$ cat src/rtl/cdb_pkg.sv
// Shared definitions for the common-data-bus arbiter slice: default widths,
// execution-unit source indices and the broadcast bus record.
package cdb_pkg;

    localparam int CDB_N_SRC  = 3;
    localparam int CDB_TAG_W  = 4;
    localparam int CDB_DATA_W = 32;

    localparam int SRC_ADD = 0;
    localparam int SRC_MUL = 1;
    localparam int SRC_DIV = 2;

    typedef struct packed {
        logic                  valid;
        logic [CDB_TAG_W-1:0]  tag;
        logic [CDB_DATA_W-1:0] data;
    } cdb_bus_t;

    // Width of a pointer that can index n sources (at least one bit).
    function automatic int ptrWidth(input int n);
        return (n > 1) ? $clog2(n) : 1;
    endfunction

endpackage

$ cat src/rtl/cdb_rr_arb.sv
// Combinational arbiter: scans the request vector starting at ptr_i and
// wrapping around, granting the first requester found (one-hot grant).
// Tying ptr_i to zero turns it into a fixed lowest-index-first arbiter.
module cdb_rr_arb
    import cdb_pkg::*;
#(
    parameter  int N  = CDB_N_SRC,
    localparam int PW = ptrWidth(N)
) (
    input  logic [N-1:0]  req_i,
    input  logic [PW-1:0] ptr_i,
    output logic [N-1:0]  grant_o
);

    int   idx;
    logic found;

    // Walk the sources in rotated order and grant the first pending one.
    always_comb begin
        grant_o = '0;
        found   = 1'b0;
        idx     = 0;
        for (int k = 0; k < N; k++) begin
            idx = (int'(ptr_i) + k) % N;
            if (!found && req_i[idx]) begin
                grant_o[idx] = 1'b1;
                found        = 1'b1;
            end
        end
    end

endmodule

$ cat src/rtl/cdb_arbiter.sv
// Common-data-bus arbiter: each execution unit parks one result in a holding
// slot; one slot per cycle is chosen and broadcast on the registered CDB.
// Define CDB_RR_ARB_EN for round-robin arbitration; otherwise fixed priority
// with source 0 highest and no pointer register.
module cdb_arbiter
    import cdb_pkg::*;
#(
    parameter int N_SRC  = CDB_N_SRC,
    parameter int TAG_W  = CDB_TAG_W,
    parameter int DATA_W = CDB_DATA_W
) (
    input  logic                    clk,
    input  logic                    rst,
    input  logic                    flush,
    input  logic [N_SRC-1:0]        src_valid,
    output logic [N_SRC-1:0]        src_ready,
    input  logic [N_SRC*TAG_W-1:0]  src_tag,
    input  logic [N_SRC*DATA_W-1:0] src_data,
    output logic                    cdb_valid,
    output logic [TAG_W-1:0]        cdb_tag,
    output logic [DATA_W-1:0]       cdb_data
);

    localparam int PW = ptrWidth(N_SRC);

    logic [N_SRC-1:0]  holdValid_q, holdValid_d;
    logic [TAG_W-1:0]  holdTag_q  [N_SRC];
    logic [TAG_W-1:0]  holdTag_d  [N_SRC];
    logic [DATA_W-1:0] holdData_q [N_SRC];
    logic [DATA_W-1:0] holdData_d [N_SRC];

    logic              cdbValid_q, cdbValid_d;
    logic [TAG_W-1:0]  cdbTag_q,   cdbTag_d;
    logic [DATA_W-1:0] cdbData_q,  cdbData_d;

    logic [N_SRC-1:0]  grant;
    logic [N_SRC-1:0]  xfer;
    logic [PW-1:0]     arbPtr;

`ifdef CDB_RR_ARB_EN
    logic [PW-1:0]     rrPtr_q, rrPtr_d;
    assign arbPtr = rrPtr_q;
`else
    assign arbPtr = '0;
`endif

    cdb_rr_arb #(
        .N (N_SRC)
    ) u_arb (
        .req_i   (holdValid_q),
        .ptr_i   (arbPtr),
        .grant_o (grant)
    );

    // A slot can accept when empty or when it is draining this cycle.
    assign src_ready = (rst || flush) ? '0 : (~holdValid_q | grant);
    assign xfer      = src_valid & src_ready;

    // Next state: slots drain on grant and load on transfer; the granted slot
    // is copied onto the bus; flush squashes both slots and broadcast.
    always_comb begin
        holdValid_d = (holdValid_q & ~grant) | xfer;
        if (flush) begin
            holdValid_d = '0;
        end
        for (int i = 0; i < N_SRC; i++) begin
            holdTag_d[i]  = xfer[i] ? src_tag[i*TAG_W +: TAG_W]    : holdTag_q[i];
            holdData_d[i] = xfer[i] ? src_data[i*DATA_W +: DATA_W] : holdData_q[i];
        end
        cdbValid_d = 1'b0;
        cdbTag_d   = cdbTag_q;
        cdbData_d  = cdbData_q;
`ifdef CDB_RR_ARB_EN
        rrPtr_d    = rrPtr_q;
`endif
        for (int i = 0; i < N_SRC; i++) begin
            if (grant[i] && !flush) begin
                cdbValid_d = 1'b1;
                cdbTag_d   = holdTag_q[i];
                cdbData_d  = holdData_q[i];
`ifdef CDB_RR_ARB_EN
                rrPtr_d    = PW'((i + 1) % N_SRC);
`endif
            end
        end
    end

    // State registers with asynchronous reset clearing everything.
    always_ff @(posedge clk or posedge rst) begin
        if (rst) begin
            holdValid_q <= '0;
            for (int i = 0; i < N_SRC; i++) begin
                holdTag_q[i]  <= '0;
                holdData_q[i] <= '0;
            end
            cdbValid_q <= 1'b0;
            cdbTag_q   <= '0;
            cdbData_q  <= '0;
`ifdef CDB_RR_ARB_EN
            rrPtr_q    <= '0;
`endif
        end else begin
            holdValid_q <= holdValid_d;
            for (int i = 0; i < N_SRC; i++) begin
                holdTag_q[i]  <= holdTag_d[i];
                holdData_q[i] <= holdData_d[i];
            end
            cdbValid_q <= cdbValid_d;
            cdbTag_q   <= cdbTag_d;
            cdbData_q  <= cdbData_d;
`ifdef CDB_RR_ARB_EN
            rrPtr_q    <= rrPtr_d;
`endif
        end
    end

    assign cdb_valid = cdbValid_q;
    assign cdb_tag   = cdbTag_q;
    assign cdb_data  = cdbData_q;

endmodule

$ cat config.mk
export PLATFORM = ihp-sg13g2
export DESIGN_NAME = cdb_arbiter
export DESIGN_NICKNAME = d
export VERILOG_FILES = /design/src/rtl/cdb_pkg.sv /design/src/rtl/cdb_rr_arb.sv /design/src/rtl/cdb_arbiter.sv
export SDC_FILE = /design/constraint.sdc
export NUM_CORES = 1
export LEC_CHECK = 0
export BUFFER_PORTS_ARGS = -buffer_cell sg13g2_buf_4
export CAP_MARGIN = 20
export CORE_AREA = 18 18 165 168
export DETAILED_ROUTE_END_ITERATION = 7
export DIE_AREA = 0 0 183 186
export HOLD_SLACK_MARGIN = 0.05
export PLACE_DENSITY = 0.95
export SKIP_LAST_GASP = 1
export SLEW_MARGIN = 0
export SYNTH_ARGS = -nofsm -noshare
export SYNTH_HDL_FRONTEND = slang
export SYNTH_HIERARCHICAL = 1
export SYNTH_SLANG_ARGS = --single-unit
$ cat constraint.sdc
create_clock -name clk -period 5.2 [get_ports clk]
set_clock_uncertainty 0.2 [all_clocks]
set_input_delay 0.26 -clock clk [delete_from_list [all_inputs] [get_ports clk]]
set_output_delay 0.26 -clock clk [all_outputs]
set_load 0.01 [all_outputs]
Word level (Yosys, flattened, before mapping)
Index checks and enable logic that the tools add are counted.
- logic and storage cells: 42
- output and inout port bits: 40
- bits in registers: 148
- input port bits: 114
- bitwise operators: 6
- reduce and logical (&&, ||, !) cells: 10
- muxes and demuxes: 16
- operators by type and width (operator ; count):
    two-way mux 32 bit ; 3
    two-way mux 4 bit ; 3
    two-way mux 3 bit ; 3
    AND 3 bit ; 2
    two-way mux 1 bit ; 6
    inverter 3 bit ; 2
    OR 3 bit ; 2
    logical AND 1 bit ; 5
    logical NOT 1 bit ; 3
    nonzero test 3 bit ; 1
    two-way mux 2 bit ; 1
    logical OR 1 bit ; 1

Longest topological paths before layout
Gate-level depths: netlist of run 1.
- depth after elaboration: 12
- gate-level depth with buffers: 11
- mapped depth without buffers: 8

Hierarchy
Netlist of run 1, hierarchy kept.
- by module, submodules not included (module ; instances ; seq. area each (sq um) ; cells each ; area an instance (sq um)):
    cdb_arbiter ; 1 ; 7250.3 ; 530 ; 12336.1
    cdb_rr_arb ; 1 ; 0.0 ; 13 ; 114.3

Least setup slack after synthesis of run 1
OpenSTA, ideal clock, no wires.
- path type: register to register
- start: register holdValid_q[0]
- end: register holdData_q[31] (netlist name)
- slack: 3815 ps
- library setup time: 122 ps
- clock period less this slack: 1385 ps
- required time: 4878 ps
- data arrival time: 1063 ps
- stages on the path, launching flop included: 11
- path buffers: 3
- cells stage by stage: dfrbpq_1 inv_1 o21ai_1 a21oi_1 buf_8 nand2b_1 and2_2 nand2_2 buf_8 buf_16 mux2_1
- word-level cells in the longest chain between the ends: 10
- RTL lines (what ; line ; RTL):
    start, declared ; cdb_arbiter.sv:26 ; logic [N_SRC-1:0] holdValid_q, holdValid_d;
    start signal, assigned ; cdb_arbiter.sv:103 ; holdValid_q <= holdValid_d;
    two-way mux 1 bit * ; cdb_rr_arb.sv:25 ; if (!found && req_i[idx]) begin
    logical NOT 1 bit ; cdb_rr_arb.sv:25 ;
    logical AND 1 bit ; cdb_rr_arb.sv:25 ;
    two-way mux 1 bit * ; cdb_rr_arb.sv:25 ;
    logical NOT 1 bit * ; cdb_rr_arb.sv:25 ;
    logical AND 1 bit * ; cdb_rr_arb.sv:25 ;
    two-way mux 3 bit * ; cdb_rr_arb.sv:25 ;
    net grant[2] ; cdb_arbiter.sv:36 ; logic [N_SRC-1:0] grant;
    OR 3 bit * ; cdb_arbiter.sv:56 ; assign src_ready = (rst || flush) ? '0 : (~holdValid_q | grant);
    two-way mux 3 bit * ; cdb_arbiter.sv:56 ;
    net src_ready[2] ; cdb_arbiter.sv:16 ; output logic [N_SRC-1:0] src_ready,
    AND 3 bit * ; cdb_arbiter.sv:57 ; assign xfer = src_valid & src_ready;
    end signal, assigned by index ; cdb_arbiter.sv:106 ; holdData_q[i] <= holdData_d[i];
    end, declared ; cdb_arbiter.sv:29 ; logic [DATA_W-1:0] holdData_q [N_SRC];
Mark *: on every way through the listed nets, which the timed path passes. The rest lies on a longest branch.
A chain may end at the register's enable or synchronous reset.

Worst setup path in the final report of run 1
- start: register holdValid_q[0]
- end: register cdbData_q[20] (netlist: cdb_data[20])
- elaborated cells between the ends (all ways): 15
- classes of those cells: 7 x mux; 8 x reduce/logical
- RTL lines (what ; line ; RTL):
    two-way mux 1 bit * ; cdb_rr_arb.sv:25 ;
    logical NOT 1 bit * ; cdb_rr_arb.sv:25 ;
    logical AND 1 bit * ; cdb_rr_arb.sv:25 ;
    two-way mux 2 bit * ; cdb_rr_arb.sv:25 ;
    two-way mux 3 bit * ; cdb_rr_arb.sv:25 ;
    net grant[1] ; cdb_arbiter.sv:36 ;
    logical AND 1 bit * ; cdb_arbiter.sv:77 ; if (grant[i] && !flush) begin
    two-way mux 32 bit (2 in series) ; cdb_arbiter.sv:77 ;
    end signal, assigned ; cdb_arbiter.sv:110 ; cdbData_q <= cdbData_d;
    end, declared ; cdb_arbiter.sv:34 ; logic [DATA_W-1:0] cdbData_q, cdbData_d;
Marked as above.

==> qor.yml, run 1 <==
run_status:
  status: "complete, but fails checks"
  failed_checks: "fanout limit"
cts:
  ctsResizeCount: 0
  clk_pin_slew_worst_paths_ns: 0.03
  ctsRootBufferMaster: "buf_8"
  cts_tree: "built"
  h-tree-depth: 5
  cts_setup_buffers: 0
  cts_buffer_depth: 3
  insertion_delay_ns: 0.37
  cts-hold-fix-buffers: 119
  cts_buffers: 49
  cts.sinks: 148
place:
  place_congestion: 0.520
  place_hpwl_microns: 20400
  numPortBuffers: 153
sta:
  drv_fanout: 1
  maxSlewViolCount: 0
  fin_crit_ns: 2.39
  rsz0062_at_grt: "no"
  setup_viol: 0
  tightest_slew_ns: 0.305
  clock.fmax_ghz: 0.418
  hold_viol: 0
  slew_headroom_pct: 87.8
  fin_tns_setup_ns: 0
  finalCritPeriodShare_pct: 46.0
detailed_routing:
  route.metal4.wl_microns: 2230
  wl_microns: 31500
  top_layer_used: "Metal5"
  first_iter_violations: 423
  avgRoutedWirePerCell_microns: 34.5
  ant_nets: 0
  drcViolationCount: 0
  via_per_inst: 6.35
  dr_wl_metal3_microns: 11400
  drt_pass1_iterations: 4
  num_vias: 5807
  metal2Wirelength_microns: 17800
floorplanning:
  tap_cells: 0
  num_io_pins: 154
  die_y_microns: 186
  die_w_microns: 183
  die-area_sq_um: 34000
  rows: 39
  start_util_pct: 57.7
  core_area_sq_um: 21600
synthesis:
  synth_seq_cells: 148
  seq_area_frac_synth_pct: 58.2
  synth_top_cells_by_area: "dfrbpq_1 (58%), mux2_1 (21%), o21ai_1 (5.2%), buf_16 (3.3%), nand2b_1 (2.9%)"
  syn_inst: 543
  synth_top_cell_by_area: "dfrbpq_1"
  synth_top_area_share_pct: 58.2
  synth_area_per_cell_sq_um: 22.9
  synth_cell_types: 23
  netlist_area_sq_um: 12500
  synth-warning-count: 4
critical_path:
  timing.rr.end: "cdb_data[20]$_DFFE_PP0P_"
  slowest_delay_ns: 0.25
  worstPathMaxFanout: 8
  reg2reg_depth: 12
  worstSetupEndpointType: "flip-flop"
  cp.required_ns: 5.23
  worstSetupStartpointType: "flip-flop"
  crit_top_cell: "buf_1"
  path_class: "reg -> reg"
  arrival_ns: 2.42
  regToRegSetupSlack_ns: 2.81
  crit_chain: "inv_1 -> o21ai_1 -> nor2b_1 -> buf_1 -> nor3_1 -> or2_1 -> inv_2 -> buf_1 -> buf_1 -> buf_1 -> o21ai_1 -> o21ai_1"
  critical-path-slowest-cell: "nor2b_1"
  rr_startpoint: "holdValid_q[0]$_DFF_PP0_"
finish:
  fin_nets: 1018
  layout-drive-gt1-share_pct: 23.2
  final_cell_mix: "buf_4 (153), dfrbpq_1 (148), mux2_1 (141)"
  antenna_cells: 0
  final_common_cell: "buf_4"
  synthToLayoutAreaGrowth_pct: 44.0
hold_path:
  worstHoldEndpoint: "cdb_data[29]$_DFFE_PP0P_"
  whs_path_depth: 2
  hp-class: "reg -> reg"
  min_from: "cdb_data[29]$_DFFE_PP0P_"
grt:
  grt_pass1_wl_microns: 46900
  grt_max_degree: 17
  grt_overflow_total: 0
  grt_pass1_vias: 5866
  antenna_found_initial: 0
  grtUsageTotal_pct: 12.5
power_and_ir_drop:
  power_density_nw_per_um2: 219
  power_mw: 3.93
  peakVddDrop_mv: 4.00
  leakage_nw: 451
flow_run:
  maxCapViolations: 0
-- routing by layer --
metal	vias up	GRT usage, %
Metal3	293	15.6
Metal5	-	0
Metal2	2786	36.3
Metal4	6	1.04
Metal1	2722	-
-- flip-flops by register name (all words and copies together) (netlist names) --
register,flops
holdTag_q,12
holdData_q,96
holdValid_q,3
cdb_valid,1
cdb_tag,4
cdb_data,32
-- final cells by class --
cell class	count	area (sq um)
clock inverter	12	65.3
fill	611	3650
sequential	148	7250
clock buffer	49	1500
inverter	5	29.0
multi-input combinational	351	4360
timing repair buffer	341	4660
tie	8	58.1
-- synth_stat cells, drive strengths merged --
master  number
a21oi       13
a221oi       1
and2         3
buf         38
dfrbpq     148
inv          5
mux2       141
nand2       37
nand2b      40
nor2        39
nor2b        3
nor3         1
o21ai       72
or2          1
tielo        1
-- critical path: cells and delay by family, from the launching register on --
| kind | cells | cell delay (ns) |
|---|---|---|
| buffers and inverters | 6 | 1.03 |
| AO/OA/AOI/OAI | 3 | 0.29 |
| flip-flops | 1 | 0.19 |
| AND/OR/NAND/NOR | 3 | 0.55 |
-- stage by stage --
| step | setup WS (ns) | hold slack, ns | utilization, % | instances | instance area (sq um) |
|---|---|---|---|---|---|
| finish | 2.81 | 0.0919 | 83.1 | 914 | 17900 |
| global route | 2.63 | 0.0939 | 83.1 | 914 | 17900 |
| CTS | 2.90 | 0.0704 | 83.1 | 914 | 17900 |
| detailed placement | 2.97 | 0.0827 | 66.8 | 734 | 14400 |
| global placement | 3.07 | 0.0784 | 66.8 | 734 | 14400 |
| floorplan | 2.01 | 0.0872 | - | 550 | 12500 |
-- cells by family after synthesis --
kind of cell / Yosys count / synth area share (%)
AO/OA/AOI/OAI: 86 / 6.31
buffers and inverters: 43 / 6.70
flip-flops: 148 / 58.2
multiplexers: 141 / 20.5
other: 1 / 0.0583
AND/OR/NAND/NOR: 124 / 8.15
-- power by group --
part	switching [mW]	internal, mW	total, mW
combinational	0.220	0.353	0.573
sequential	0.125	1.90	2.02
clock	0.414	0.918	1.33
total	0.759	3.17	3.93
-- how the worst max path moves through the flow --
stage                                   from                         end  slack [ns]  depth (start not counted)
floorplan                                rst     cdb_data[0]$_DFFE_PP0P_        2.01                          1
finish              holdValid_q[0]$_DFF_PP0_    cdb_data[20]$_DFFE_PP0P_        2.81                         12
global route        holdValid_q[0]$_DFF_PP0_    cdb_data[21]$_DFFE_PP0P_        2.63                         12
global placement    holdValid_q[0]$_DFF_PP0_  holdData_q[23]$_DFFE_PP0P_        3.07                         11
detailed placement  holdValid_q[0]$_DFF_PP0_    cdb_data[23]$_DFFE_PP0P_        2.97                         12
CTS                 holdValid_q[0]$_DFF_PP0_    cdb_data[22]$_DFFE_PP0P_        2.90                         12
Note: power is estimated with default switching activity, not from simulation.
==> run 2: changes to the inputs <==
--- a/config.mk
+++ b/config.mk
@@ -5,13 +5,14 @@
 export SDC_FILE = /design/constraint.sdc
 export NUM_CORES = 1
 export LEC_CHECK = 0
+export ABC_AREA = 1
 export BUFFER_PORTS_ARGS = -buffer_cell sg13g2_buf_4
 export CAP_MARGIN = 20
-export CORE_AREA = 18 18 165 168
+export CORE_AREA = 18 18 183 186
 export DETAILED_ROUTE_END_ITERATION = 7
-export DIE_AREA = 0 0 183 186
+export DIE_AREA = 0 0 201 204
 export HOLD_SLACK_MARGIN = 0.05
-export PLACE_DENSITY = 0.95
+export PLACE_DENSITY = 0.87
 export SKIP_LAST_GASP = 1
 export SLEW_MARGIN = 0
 export SYNTH_ARGS = -nofsm -noshare
==> constraint.sdc (replaced) <==
create_clock -name clk -period 2 [get_ports clk]
set_clock_uncertainty 0.2 [all_clocks]
set_input_delay 0.1 -clock clk [delete_from_list [all_inputs] [get_ports clk]]
set_output_delay 0.1 -clock clk [all_outputs]
set_load 0.01 [all_outputs]
==> run 2 against run 1 <==
Highest routed layer unchanged. Die area rose by 20%. The run still ends with fanout limit unresolved. Worst hold slack got worse by 0.014 ns. Register-to-register slack got worse by 2.7 ns. Critical path type unchanged. Synthesized cell count rose by 62%.
==> qor.yml, run 2 <==
sta:
  tightest_slew_ns: 0.251
  setup_slack_ns: 0.0749
  hold_ws_ns: 0.0777
  maxSlewViolCount: 0
  setup_viol: 0
  slew_headroom_pct: 90.0
  fin_crit_ns: 1.93
  clock.fmax_ghz: 0.519
  hold_viol: 0
  finalCritPeriodShare_pct: 96.3
  drv_fanout: 1
  rsz0062_at_grt: "yes"
floorplanning:
  start_util_pct: 49.1
  num_io_pins: 154
  tap_cells: 0
  rows: 44
  die_y_microns: 204
  die_w_microns: 201
  die-area_sq_um: 41000
  core_area_sq_um: 27400
critical_path:
  worstSetupEndpointType: "flip-flop"
  timing.rr.end: "holdData_q[3]$_DFFE_PP0P_"
  path_class: "reg -> reg"
  regToRegSetupSlack_ns: 0.07
  cp.required_ns: 2.05
  reg2reg_depth: 13
  endpoint: "holdData_q[3]$_DFFE_PP0P_"
  worstPathMaxFanout: 8
  cp-startpoint: "holdValid_q[2]$_DFF_PP0_"
  worstSetupStartpointType: "flip-flop"
  rr_startpoint: "holdValid_q[2]$_DFF_PP0_"
  arrival_ns: 1.97
finish:
  final_common_cell: "nand2_1"
  fin_util_pct: 70.4
  layout-drive-gt1-share_pct: 18.4
  multiInputGateArea_sq_um: 4490
  antenna_cells: 0
  n_fill_cell: 1133
  largest_register_ffs: 96
  largest_register: "holdData_q"
  fin_nets: 1394
  synthToLayoutAreaGrowth_pct: 43.5
  seq_area_sq_um: 7250
  final_cell_mix: "nand2_1 (300), buf_4 (157), dfrbpq_1 (148)"
synthesis:
  synth_seq_cells: 148
  synth_area_per_cell_sq_um: 15.3
  syn_inst: 881
  synth.most_common_cell: "nand2_1"
  netlist_area_sq_um: 13400
  synth_top_cells_by_area: "dfrbpq_1 (54%), nand2_1 (16%), o21ai_1 (7.4%), buf_8 (4.9%), inv_1 (4.7%)"
  synth_cell_types: 21
  synth_top_area_share_pct: 53.9
  yosys_most_used_dff: "dfrbpq_1"
  synth_top_cell_by_area: "dfrbpq_1"
  seq_area_frac_synth_pct: 53.9
  synthTopCellsByCount: "nand2_1 (301), dfrbpq_1 (148), inv_1 (117), o21ai_1 (109), nand3_1 (45)"
  synth-warning-count: 4
flow_run:
  maxCapViolations: 0
hold_path:
  hp-class: "in -> reg"
detailed_routing:
  drcViolationCount: 0
  via_per_inst: 5.56
  dr_wl_metal3_microns: 12400
  metal2Wirelength_microns: 18300
  avgRoutedWirePerCell_microns: 25.0
  drt_pass1_iterations: 5
  first_iter_violations: 526
  ant_nets: 0
  route.metal4.wl_microns: 1460
  num_vias: 7174
  wl_microns: 32200
cts:
  cts_tree: "built"
  cts.sinks: 148
  cts_buffers: 49
  h-tree-depth: 5
  clk_pin_slew_worst_paths_ns: 0.03
  insertion_delay_ns: 0.37
  ctsRootBufferMaster: "buf_8"
  cts_buffer_depth: 3
grt:
  grt_pass1_vias: 7197
  grt_max_degree: 17
  grt_pass1_wl_microns: 50000
  grtUsageTotal_pct: 10.5
  antenna_found_initial: 0
  grt_overflow_total: 0
power_and_ir_drop:
  leakage_nw: 713
  power_density_nw_per_um2: 536
  peakVddDrop_mv: 8.40
place:
  place_hpwl_microns: 21500
  place_congestion: 0.522
  post-place-ws_ns: 0.180
  numPortBuffers: 153
run_status:
  status: "complete, but fails checks"
  failed_checks: "fanout limit"
[run 2: cell type report]
| type | instances | share of cell area, % |
|---|---|---|
| clock inverters | 12 | 0.339 |
| inverters | 118 | 3.38 |
| tie cells | 6 | 0.226 |
| repair buffers | 397 | 27.4 |
| flip-flops and latches | 148 | 37.6 |
| multi-input cells | 560 | 23.3 |
| clock buffers | 49 | 7.80 |
[run 2: cells by family after synthesis]
kind of cell | after synthesis | share of synthesized area, %
xor+xnor | 2 | 0.216
simple gates | 410 | 23.1
flops | 148 | 53.9
compound gates | 148 | 9.99
other cells | 1 | 0.0540
buf+inv | 172 | 12.7
[run 2: timing repair]
item / CTS / global route
hold endpoints to repair: 143 / 0
setup endpoints to repair: 0 / 25
setup buffers: 0 / 4
hold buffers: 139 / 0
resized for setup: 0 / 13
[run 2: per-stage QoR]
step	instance area, sq um	setup TNS [ns]	total power, mW	std cells
after floorplan	13500	0	5.92	886
after global placement	15500	0	6.61	1094
after detailed placement	15500	0	6.66	1094
after CTS	19400	0	10.3	1294
after global routing	19300	-0.0157	10.7	1290
final	19300	0	10.3	1290
[run 2: worst min path at each step]
stage,endpoint,startpoint,slack [ns],cells after the start
final,holdValid_q[0]$_DFF_PP0_,flush,0.08,3
after global routing,holdData_q[75]$_DFFE_PP0P_,src_data[11],0.07,4
after CTS,holdValid_q[0]$_DFF_PP0_,flush,0.05,3
after detailed placement,holdValid_q[2]$_DFF_PP0_,flush,0.07,2
after global placement,holdValid_q[2]$_DFF_PP0_,flush,0.07,2
after floorplan,holdData_q[3]$_DFFE_PP0P_,src_data[67],0.01,2
[run 2: power breakdown]
part / total (mW) / switching, mW / internal [mW]
registers: 5.27 / 0.297 / 4.97
logic: 1.64 / 0.720 / 0.917
clock network: 3.44 / 1.05 / 2.39
[run 2: metal layers]
layer	GRT usage, %	share of wire, %
Metal2	28.3	57
Metal3	14.7	38
Metal4	0.485	4.5
Metal5	0	0.26
[run 2: critical path: stages (launching register included)]
cell and delay, ns:
dfrbpq_1 0.21, inv_2 0.05, nor2_1 0.06, nor2_1 0.05, nor2_2 0.07, nand3_1 0.07
nand2_1 0.07, nand2b_2 0.11, nand3_1 0.10, buf_2 0.11, buf_8 0.09, buf_1 0.11
o21ai_1 0.12, dlygate4sd3_1 0.40
==> run 3: changes to the inputs <==
--- a/config.mk
+++ b/config.mk
@@ -5,14 +5,14 @@
 export SDC_FILE = /design/constraint.sdc
 export NUM_CORES = 1
 export LEC_CHECK = 0
-export ABC_AREA = 1
+export ABC_AREA = 0
 export BUFFER_PORTS_ARGS = -buffer_cell sg13g2_buf_4
 export CAP_MARGIN = 20
-export CORE_AREA = 18 18 183 186
+export CORE_AREA = 18 18 177 180
 export DETAILED_ROUTE_END_ITERATION = 7
-export DIE_AREA = 0 0 201 204
+export DIE_AREA = 0 0 195 198
 export HOLD_SLACK_MARGIN = 0.05
-export PLACE_DENSITY = 0.87
+export PLACE_DENSITY = 0.88
 export SKIP_LAST_GASP = 1
 export SLEW_MARGIN = 0
 export SYNTH_ARGS = -nofsm -noshare
==> run 3 against run 2 <==
Global-route usage decreased by 0.28 points. Fmax is 1.6% lower. Worst hold slack improved by 0.0079 ns. Die area fell by 5.8%. Via count decreased by 21%. Sequential share of layout area increased by 1.9 points. The run still ends with fanout limit unresolved. Wire length shrank 8.0%.
==> qor.yml, run 3 (synthesized netlist as in run 1, its figures left out) <==
grt:
  grtUsageTotal_pct: 10.2
  metal3_usage_pct: 12.9
  antenna_found_initial: 0
  grt_use_metal4_pct: 0.695
  grt_pass1_vias: 5938
  use_metal2_pct: 29.6
  grt.busiest_layer: "Metal2"
  grt_pass1_wl_microns: 45100
  grt_max_degree: 17
  grt_overflow_total: 0
run_status:
  status: "complete, but fails checks"
  failed_checks: "fanout limit"
finish:
  antenna_cells: 0
  synthToLayoutAreaGrowth_pct: 47.4
  largest_register_ffs: 96
  fin_nets: 1044
  largest_register: "holdData_q"
  final_common_cell: "buf_4"
  stdcell_area_sq_um: 18300
  layout-drive-gt1-share_pct: 24.3
  final_cell_mix: "buf_4 (156), dfrbpq_1 (148), mux2_1 (141)"
  final_cells: 940
detailed_routing:
  via_per_inst: 6.03
  num_vias: 5671
  dr_wl_metal3_microns: 10700
  drcViolationCount: 0
  avgRoutedWirePerCell_microns: 31.5
  first_iter_violations: 498
  route.metal4.wl_microns: 1550
  metal2Wirelength_microns: 17400
  drt_pass1_iterations: 4
  ant_nets: 0
  wl_microns: 29600
critical_path:
  worstSetupEndpointType: "flip-flop"
  crit_chain: "inv_1 -> o21ai_1 -> nor2b_2 -> nand2b_1 -> and2_2 -> nand2_2 -> buf_4 -> mux2_1 -> dlygate4sd3_1"
  worstSetupStartpointType: "flip-flop"
  path_class: "reg -> reg"
  cp_num_buf_inv: 3
  arrival_ns: 2.00
  worstPathMaxFanout: 8
  critical-path-slowest-cell: "dlygate4sd3_1"
  slowest_delay_ns: 0.38
  crit_family: "buffers and inverters"
  cp.required_ns: 2.04
sta:
  fin_crit_ns: 1.96
  hold_viol: 0
  maxSlewViolCount: 0
  drv_fanout: 1
  tightest_slew_ns: 0.284
  finalCritPeriodShare_pct: 97.9
  slew_headroom_pct: 88.7
  clock.fmax_ghz: 0.511
  setup_viol: 0
  rsz0062_at_grt: "yes"
floorplanning:
  tap_cells: 0
  die_w_microns: 195
  start_util_pct: 49.5
  core_area_sq_um: 25100
  num_io_pins: 154
  rows: 42
  die-area_sq_um: 38600
  die_y_microns: 198
cts:
  ctsRootBufferMaster: "buf_8"
  cts_tree: "built"
  clk_pin_slew_worst_paths_ns: 0.03
  h-tree-depth: 5
  cts_buffer_depth: 3
  insertion_delay_ns: 0.36
  cts_buffers: 49
  cts.sinks: 148
place:
  numPortBuffers: 153
  place_congestion: 0.529
  place_area_sq_um: 14500
  place_hpwl_microns: 19800
  placed_cells: 742
power_and_ir_drop:
  peakVddDrop_mv: 6.13
  leakage_nw: 644
  power_density_nw_per_um2: 557
hold_path:
  hp-class: "reg -> reg"
flow_run:
  maxCapViolations: 0
-- run 3: cell types whose count changed in the layout (fill, tap and decap cells not counted), sizes merged, moves of 4 or more --
cell,previous run,this run
mux2,0,141
inv,130,17
nor2b,7,3
dlygate4sd3,131,137
nand3,45,0
buf,315,279
nand2,304,37
nand2b,2,40
a21oi,39,13
nor2,46,39
o21ai,109,72
-- run 3: power by group --
group,internal [mW],total (mW),switching [mW]
registers,4.93,5.23,0.295
clock network,2.39,3.45,1.06
logic,0.994,1.54,0.543
total,8.31,10.2,1.90
-- run 3: per-stage QoR --
stage / hold WS [ns] / worst slack, ns / utilization, % / power [mW] / TNS (ns)
2_1_floorplan: 0.0312 / 0.205 / - / 5.83 / 0
3_3_place_gp: 0.0752 / 0.326 / 57.8 / 6.44 / 0
3_5_place_dp: 0.0820 / 0.221 / 57.8 / 6.49 / 0
4_1_cts: 0.0840 / 0.0460 / 72.9 / 10.2 / 0
5_1_grt: 0.0889 / -0.0187 / 73.0 / 10.5 / -0.0684
6_report: 0.0856 / 0.0426 / 73.0 / 10.2 / 0
-- run 3: layer usage --
metal / vias up / part of all wire (%)
Metal2: 2675 / 59
Metal3: 217 / 36
Metal4: 2 / 5.2
Metal1: 2777 / -
Metal5: - / 0.024
-- run 3: timing repair --
item,4_1_cts,5_1_grt
setup buffers,0,0
hold endpoints to repair,137,0
gates resized for setup,0,3
hold buffers,137,0
endpoints found under the setup margin,0,16
-- run 3: worst paths after layout --
path | from | to | slack (ns) | cells after the start
max | holdValid_q[0]$_DFF_PP0_ | holdData_q[43]$_DFFE_PP0P_ | 0.04 | 9
min | cdb_data[2]$_DFFE_PP0P_ | cdb_data[2]$_DFFE_PP0P_ | 0.09 | 2
max reg2reg | holdValid_q[0]$_DFF_PP0_ | holdData_q[43]$_DFFE_PP0P_ | 0.04 | 9
min reg2reg | cdb_data[2]$_DFFE_PP0P_ | cdb_data[2]$_DFFE_PP0P_ | 0.09 | 2
max in group asynchronous | rst | holdData_q[81]$_DFFE_PP0P_ | 0.75 | 6
min in group asynchronous | rst | holdData_q[62]$_DFFE_PP0P_ | 0.35 | 4
-- run 3: cell type report --
cell class	count	area, sq um
Fill cell	929	6800
Clock inverter	12	65.3
Tie cell	8	58.1
Multi-Input combinational cell	351	4370
Sequential cell	148	7250
Inverter	5	30.8
Timing Repair Buffer	367	5070
Clock buffer	49	1500
-- run 3: worst min-delay path, cell delays in order, from the launching register on --
cell and delay [ns]:
dfrbpq_1 0.18, nand2_1 0.04, o21ai_1 0.04
